===== src/rtl/dpu_ctrl_sequencer_if.sv =====
// Host/PU-facing bundle of the control-word sequencer: program write port,
// run-control handshakes and the PU control outputs.
interface dpu_ctrl_sequencer_if #(
    parameter int AW    = 4,
    parameter int RW    = 4,
    parameter int DEPTH = 16
);
    localparam int PW = (DEPTH > 1) ? $clog2(DEPTH) : 1;
    localparam int W  = AW + RW + 3;

    logic          prog_we;
    logic [PW-1:0] prog_addr;
    logic [W-1:0]  prog_data;
    logic          start;
    logic          loop_en;
    logic          pause;
    logic          abort;
    logic [AW-1:0] dp_addr;
    logic          dp_wr;
    logic          dp_oe;
    logic          busy;
    logic          done;
    logic [PW-1:0] pc;
    logic          prog_err;

    modport master (
        output prog_we, prog_addr, prog_data, start, loop_en, pause, abort,
        input  dp_addr, dp_wr, dp_oe, busy, done, pc, prog_err
    );

    modport slave (
        input  prog_we, prog_addr, prog_data, start, loop_en, pause, abort,
        output dp_addr, dp_wr, dp_oe, busy, done, pc, prog_err
    );
endinterface


===== src/rtl/dpu_ctrl_sequencer.sv =====
// Microcode sequencer: replays a stored program of {last, rep, oe, wr, addr}
// control words onto the FRAM PU control inputs.
module dpu_ctrl_sequencer #(
    parameter int AW    = 4,
    parameter int RW    = 4,
    parameter int DEPTH = 16
) (
    input  logic                 dp_clk,
    input  logic                 dp_rst_n,
    dpu_ctrl_sequencer_if.slave  bus
);
    localparam int PW = (DEPTH > 1) ? $clog2(DEPTH) : 1;
    localparam int W  = AW + RW + 3;

    typedef enum logic [1:0] {IDLE, RUN, PAUSE} state_t;

    state_t        state, state_nxt;
    logic [W-1:0]  mem [DEPTH];
    logic [PW-1:0] pc, pc_nxt, pc_inc, load_idx;
    logic [RW-1:0] rep_cnt, rep_nxt;
    logic [AW-1:0] addr_q, addr_nxt;
    logic          wr_q, wr_nxt, oe_q, oe_nxt, last_q, last_nxt;
    logic          dp_wr_q, dp_wr_nxt, busy_q, done_q, done_nxt, err_q, err_nxt;
    logic [W-1:0]  word;
    logic          finish;

    // Only one word can ever be fetched next: word 0 on start or loop,
    // otherwise the successor of pc (wrapping past the top of memory).
    assign pc_inc   = (pc == PW'(DEPTH - 1)) ? '0 : pc + PW'(1);
    assign load_idx = (state == RUN && !last_q) ? pc_inc : '0;
    assign word     = mem[load_idx];
    assign finish   = (state == RUN) && (rep_cnt == '0) && last_q && !bus.loop_en;

    always_ff @(posedge dp_clk) begin
        if (bus.prog_we && state == IDLE)
            mem[bus.prog_addr] <= bus.prog_data;
    end

    always_ff @(posedge dp_clk or negedge dp_rst_n) begin
        if (!dp_rst_n)
            state <= IDLE;
        else
            state <= state_nxt;
    end

    always_comb begin
        state_nxt = state;
        if (bus.abort) begin
            state_nxt = IDLE;
        end else begin
            case (state)
                IDLE:    if (bus.start) state_nxt = RUN;
                RUN:     if (finish) state_nxt = IDLE;
                         else if (bus.pause) state_nxt = PAUSE;
                PAUSE:   if (!bus.pause) state_nxt = RUN;
                default: state_nxt = IDLE;
            endcase
        end
    end

    // Every edge that ends a RUN cycle consumes one step, even the one that
    // enters PAUSE, so a word occupies exactly rep+1 RUN cycles.
    always_comb begin
        pc_nxt    = pc;
        rep_nxt   = rep_cnt;
        addr_nxt  = addr_q;
        wr_nxt    = wr_q;
        oe_nxt    = oe_q;
        last_nxt  = last_q;
        done_nxt  = 1'b0;
        err_nxt   = err_q | (bus.prog_we && state != IDLE);
        if (bus.abort) begin
            pc_nxt   = '0;
            rep_nxt  = '0;
            addr_nxt = '0;
            wr_nxt   = 1'b0;
            oe_nxt   = 1'b0;
            last_nxt = 1'b0;
        end else begin
            case (state)
                IDLE: begin
                    if (bus.start) begin
                        pc_nxt   = '0;
                        rep_nxt  = word[AW+RW+1:AW+2];
                        addr_nxt = word[AW-1:0];
                        wr_nxt   = word[AW];
                        oe_nxt   = word[AW+1];
                        last_nxt = word[W-1];
                        err_nxt  = 1'b0;
                    end
                end
                RUN: begin
                    if (rep_cnt != '0) begin
                        rep_nxt = rep_cnt - RW'(1);
                    end else if (finish) begin
                        pc_nxt   = '0;
                        addr_nxt = '0;
                        wr_nxt   = 1'b0;
                        oe_nxt   = 1'b0;
                        last_nxt = 1'b0;
                        done_nxt = 1'b1;
                    end else begin
                        pc_nxt   = load_idx;
                        rep_nxt  = word[AW+RW+1:AW+2];
                        addr_nxt = word[AW-1:0];
                        wr_nxt   = word[AW];
                        oe_nxt   = word[AW+1];
                        last_nxt = word[W-1];
                    end
                end
                default: ;
            endcase
        end
        dp_wr_nxt = (state_nxt == RUN) && wr_nxt;
    end

    always_ff @(posedge dp_clk or negedge dp_rst_n) begin
        if (!dp_rst_n) begin
            pc      <= '0;
            rep_cnt <= '0;
            addr_q  <= '0;
            wr_q    <= 1'b0;
            oe_q    <= 1'b0;
            last_q  <= 1'b0;
            dp_wr_q <= 1'b0;
            busy_q  <= 1'b0;
            done_q  <= 1'b0;
            err_q   <= 1'b0;
        end else begin
            pc      <= pc_nxt;
            rep_cnt <= rep_nxt;
            addr_q  <= addr_nxt;
            wr_q    <= wr_nxt;
            oe_q    <= oe_nxt;
            last_q  <= last_nxt;
            dp_wr_q <= dp_wr_nxt;
            busy_q  <= (state_nxt != IDLE);
            done_q  <= done_nxt;
            err_q   <= err_nxt;
        end
    end

    assign bus.dp_addr  = addr_q;
    assign bus.dp_wr    = dp_wr_q;
    assign bus.dp_oe    = oe_q;
    assign bus.busy     = busy_q;
    assign bus.done     = done_q;
    assign bus.pc       = pc;
    assign bus.prog_err = err_q;
endmodule


===== src/flat_wrapper.sv =====
// flat-port wrapper written by rule: the top's interface ports become plain ports
module dpu_ctrl_sequencer_flat 
#(
    parameter int AW    = 4,
    parameter int RW    = 4,
    parameter int DEPTH = 16
)
  (dp_clk, dp_rst_n, bus_prog_we, bus_prog_addr, bus_prog_data, bus_start, bus_loop_en, bus_pause, bus_abort, bus_dp_addr, bus_dp_wr, bus_dp_oe, bus_busy, bus_done, bus_pc, bus_prog_err);
  dpu_ctrl_sequencer_if #(.AW(AW), .RW(RW), .DEPTH(DEPTH)) bus_i ();
  input  logic dp_clk;
  input  logic dp_rst_n;
  input wire logic [$bits(bus_i.prog_we)-1:0] bus_prog_we;
  input wire logic [$bits(bus_i.prog_addr)-1:0] bus_prog_addr;
  input wire logic [$bits(bus_i.prog_data)-1:0] bus_prog_data;
  input wire logic [$bits(bus_i.start)-1:0] bus_start;
  input wire logic [$bits(bus_i.loop_en)-1:0] bus_loop_en;
  input wire logic [$bits(bus_i.pause)-1:0] bus_pause;
  input wire logic [$bits(bus_i.abort)-1:0] bus_abort;
  output wire logic [$bits(bus_i.dp_addr)-1:0] bus_dp_addr;
  output wire logic [$bits(bus_i.dp_wr)-1:0] bus_dp_wr;
  output wire logic [$bits(bus_i.dp_oe)-1:0] bus_dp_oe;
  output wire logic [$bits(bus_i.busy)-1:0] bus_busy;
  output wire logic [$bits(bus_i.done)-1:0] bus_done;
  output wire logic [$bits(bus_i.pc)-1:0] bus_pc;
  output wire logic [$bits(bus_i.prog_err)-1:0] bus_prog_err;
  assign bus_i.prog_we = bus_prog_we;
  assign bus_i.prog_addr = bus_prog_addr;
  assign bus_i.prog_data = bus_prog_data;
  assign bus_i.start = bus_start;
  assign bus_i.loop_en = bus_loop_en;
  assign bus_i.pause = bus_pause;
  assign bus_i.abort = bus_abort;
  assign bus_dp_addr = bus_i.dp_addr;
  assign bus_dp_wr = bus_i.dp_wr;
  assign bus_dp_oe = bus_i.dp_oe;
  assign bus_busy = bus_i.busy;
  assign bus_done = bus_i.done;
  assign bus_pc = bus_i.pc;
  assign bus_prog_err = bus_i.prog_err;
  dpu_ctrl_sequencer #(.AW(AW), .RW(RW), .DEPTH(DEPTH)) u_core (.dp_clk(dp_clk), .dp_rst_n(dp_rst_n), .bus(bus_i));
endmodule

===== config.mk =====
export PLATFORM = ihp-sg13g2
export DESIGN_NAME = dpu_ctrl_sequencer_flat
export DESIGN_NICKNAME = d
export VERILOG_FILES = /design/src/rtl/dpu_ctrl_sequencer_if.sv /design/src/rtl/dpu_ctrl_sequencer.sv /design/src/flat_wrapper.sv
export SDC_FILE = /design/constraint.sdc
export NUM_CORES = 1
export LEC_CHECK = 0
export ABC_CLOCK_PERIOD_IN_PS = 1880
export BUFFER_PORTS_ARGS = -buffer_cell sg13g2_buf_2
export CORE_MARGIN = 20
export CORE_UTILIZATION = 45
export CTS_BUF_LIST = sg13g2_buf_16
export DETAILED_ROUTE_END_ITERATION = 10
export GPL_TIMING_DRIVEN = 0
export SETUP_SLACK_MARGIN = 0.15
export SYNTH_ARGS = -nofsm -noshare
export SYNTH_HDL_FRONTEND = slang
export SYNTH_SLANG_ARGS = --single-unit

===== constraint.sdc =====
create_clock -name dp_clk -period 1.88 [get_ports dp_clk]
set_input_delay 0.094 -clock dp_clk [delete_from_list [all_inputs] [get_ports dp_clk]]
set_output_delay 0.094 -clock dp_clk [all_outputs]
set_load 0.02 [all_outputs]

==> impl_metrics.py <==
metrics = {
    "logic_synthesis": {
        "synth_compound_area_share_pct": 6.11,
        "avgSynthCellArea_sq_um": 21.2,
        "synth_xor_area_share_pct": 0.491,
        "synth_top_area_share_pct": 54.5,
        "synth_flop_cell": "dfrbpq_1",
        "synth_comb_area_leader": "multiplexers",
        "synth_seq_cells": 197,
        "synth_warnings": 1,
        "synth_mux_area_share_pct": 23.5,
        "synth_area_leaders": "dfrbpq_1 (54%), mux2_1 (22%), o21ai_1 (2.3%), nand2_1 (1.8%), buf_2 (1.7%)",
        "synth_common_cells": "mux2_1 (213), dfrbpq_1 (197), nand2_1 (45)",
        "synth_cells": 836,
        "synth_area_sq_um": 17700,
        "synthDistinctLibCells": 35,
        "synth.yosys.seq_area_share_pct": 54.5,
        "yosysMostFrequentCell": "mux2_1",
        "synthSimpleGateAreaFrac_pct": 10.5,
        "yosys.area.top_type": "dfrbpq_1",
    },
    "worst_setup_path": {
        "r2r-start": "u_core.state[1]",
        "path_max_fanout": 8,
        "cp-end-kind": "flip-flop",
        "crit_type": "flip-flop to flip-flop",
        "cp-startpoint": "u_core.state[1]",
        "startpoint_type": "flip-flop",
        "cp.required_ns": 2.04,
        "arrival_ns": 1.96,
    },
    "sta": {
        "fin_worst_skew_ns": 0.00386,
        "fin_crit_ns": 1.80,
        "worst_pin_slew_ns": 0.412,
        "maxSlewHeadroom_pct": 83.6,
        "fmax_mhz": 556,
        "drv_slew": 0,
        "hold_ws_ns": 0.0442,
        "setup_viol": 0,
        "hold_violations": 0,
        "rsz0062_at_grt": "true",
        "drv_fanout": 1,
        "period_share_pct": 95.7,
    },
    "outcome": {
        "outcome": "finished, violations left",
        "violations": "fanout limit",
    },
    "die": {
        "fp.dieH_microns": 238,
        "coreArea_sq_um": 38200,
        "ios": 35,
        "start_util_pct": 46.4,
        "n_tap_cell": 0,
        "fp-row-count": 51,
        "dieArea_sq_um": 56900,
        "fp.dieW_microns": 238,
    },
    "power_and_ir_drop": {
        "p_clk_share_pct": 37.7,
        "switching_share_pct": 17.6,
        "power.switching_w": 0.00249,
        "intPower_w": 0.0116,
        "peakVddDrop_mv": 11.4,
        "combPwrFrac_pct": 10.5,
        "finalPower_w": 0.0141,
        "p_per_area_nw_per_um2": 621,
        "p_leak_nw": 1150,
        "power_frac_seq_pct": 51.9,
    },
    "clocking": {
        "clk_latency_ns": 0.29,
        "clock_sinks": 197,
        "numCtsBuffers": 49,
        "clockBufferDepth": 3,
        "cts_tree": "built",
        "h-tree-depth": 5,
        "cts-root-buf": "buf_16",
        "clkTransAtPathRegs_ns": 0.02,
    },
    "layout": {
        "fin_nets": 1197,
        "final_util_pct": 59.5,
        "drive_gt1_share_pct": 16.0,
        "num_antenna_cells": 0,
        "layout.cells.non_filler": 1178,
        "seqCellArea_sq_um": 9650,
        "fill_cells": 1893,
        "area_delta_synth_final_pct": 28.2,
        "multiInputGateArea_sq_um": 7230,
    },
    "detailed_routing": {
        "drt-wirelength-per-cell_microns": 36.1,
        "wl_metal4_microns": 1880,
        "drcViolationCount": 0,
        "vias": 7365,
        "drtPass1Iterations": 4,
        "drt-initial-drc-count": 482,
        "drt-metal2-wl_microns": 20200,
        "dr_wl_metal3_microns": 20400,
        "vias_per_cell": 6.25,
        "wirelength_microns": 42600,
        "drt.antenna.violating_nets": 0,
    },
    "min_path": {
        "min-delay-start": "bus_loop_en",
        "hp-class": "primary input to flip-flop",
    },
    "placed_design": {
        "portBuffers": 22,
        "dp_hpwl_microns": 30700,
        "gp_congestion": 0.510,
        "dp_cells": 1095,
    },
    "global_routing": {
        "grt_max_degree": 17,
        "overflow": 0,
        "grt_use_total_pct": 9.72,
        "grt_pass1_vias": 7552,
        "antenna_found_initial": 0,
        "grt_pass1_wl_microns": 60200,
    },
    "job": {
        "cap_violations": 0,
    },
}
[power by group through the flow]
stage | Combinational [W] | Clock (W) | Sequential, W
after floorplan | 0.00105 | 0 | 0.00724
after global placement | 0.00130 | 0 | 0.00733
after detailed placement | 0.00136 | 0 | 0.00735
after CTS | 0.00141 | 0.00532 | 0.00732
after global routing | 0.00160 | 0.00550 | 0.00739
final | 0.00148 | 0.00532 | 0.00732
[layout by cell type, fill, tap and decap left out, types with 3 or more instances in the layout]
cell,n
a21o_1,5
a21oi_1,29
a21oi_2,3
a221oi_1,13
a22oi_1,12
and2_1,9
buf_1,73
buf_16,54
buf_2,78
buf_4,18
buf_8,20
dfrbpq_1,195
inv_1,18
mux2_1,213
mux4_1,8
nand2_1,44
nand2_2,3
nand2b_1,21
nand3_1,21
nand3b_1,6
nand4_1,10
nor2_1,40
nor2_2,6
nor2b_1,7
nor3_1,18
o21ai_1,44
or4_1,11
tiehi,176
xnor2_1,5
[routing by layer]
layer   up-vias  share of wire [%]  track usage [%]
Metal5        -               0.19                0
Metal4        9                4.4            0.525
Metal3      227                 48             16.9
Metal2     3496                 47             22.0
Metal1     3633                  -                -
[state kept, by name (all words and copies together), names as in the netlist]
register and cells:
u_core.last_q 1, u_core.bus.dp_addr 4, u_core.bus.pc 4, u_core.bus.dp_wr 1, u_core.wr_q 1, u_core.bus.prog_err 1, u_core.bus.dp_oe 1, u_core.bus.busy 1
u_core.state 2, u_core.rep_cnt 4, u_core.bus.done 1, u_core.mem 176
[path summary, 6_finish.rpt]
| check | cells past startpoint | slack, ns | end |
|---|---|---|---|
| hold / removal | 3 | 0.04 | u_core.bus.done |
| setup reg to reg | 14 | 0.08 | u_core.rep_cnt[2] |
| max in group asynchronous | 4 | 1.07 | u_core.rep_cnt[0] |
| min in group asynchronous | 2 | 0.34 | u_core.bus.dp_addr[0] |
| setup / recovery | 14 | 0.08 | u_core.rep_cnt[2] |
| hold reg to reg | 2 | 0.30 | u_core.mem[14][9] |
[worst max-delay path, stage by stage (launching register included)]
cell and delay [ns]:
dfrbpq_1 0.18, buf_8 0.08, buf_16 0.07, nand2b_1 0.08
buf_4 0.08, buf_8 0.08, nor2_2 0.08, buf_8 0.10
nand2_2 0.09, buf_8 0.11, buf_16 0.08, mux4_1 0.10
mux2_1 0.15, a221oi_1 0.27, o21ai_1 0.11
[cell type report]
class | instances | area share [%]
Inverter | 15 | 0.375
Clock buffer | 49 | 9.78
Buffer | 83 | 4.02
Sequential cell | 197 | 42.5
Tie cell | 176 | 5.62
Timing Repair Buffer | 113 | 5.79
Multi-Input combinational cell | 540 | 31.8
Clock inverter | 5 | 0.120
[repair_timing]
item / in CTS / in global routing
hold endpoints to repair: 2 / 0
resized for setup: 63 / 47
setup buffers: 10 / 17
pin swaps: 7 / 11
endpoints found under the setup margin: 89 / 108
hold buffers: 2 / 0
[cell families (layout without fill, tap and decap cells)]
logic type,count (synthesis),count (layout)
multiplexers,221,221
buffers and inverters,98,265
XOR/XNOR,6,6
AND/OR/NAND/NOR,207,207
flip-flops,197,197
other,1,176
AO/OA/AOI/OAI,106,106
[per-stage QoR]
| step | area, sq um | TNS (ns) | setup slack (ns) |
|---|---|---|---|
| 2_1_floorplan | 19000 | 0 | 0.427 |
| 3_3_place_gp | 19200 | -0.0777 | -0.0777 |
| 3_5_place_dp | 19600 | -4.48 | -0.582 |
| 4_1_cts | 22300 | 0 | 0.0381 |
| 5_1_grt | 22700 | 0 | 0.0270 |
| 6_report | 22700 | 0 | 0.0814 |
Note: power is estimated with default switching activity, not from simulation.
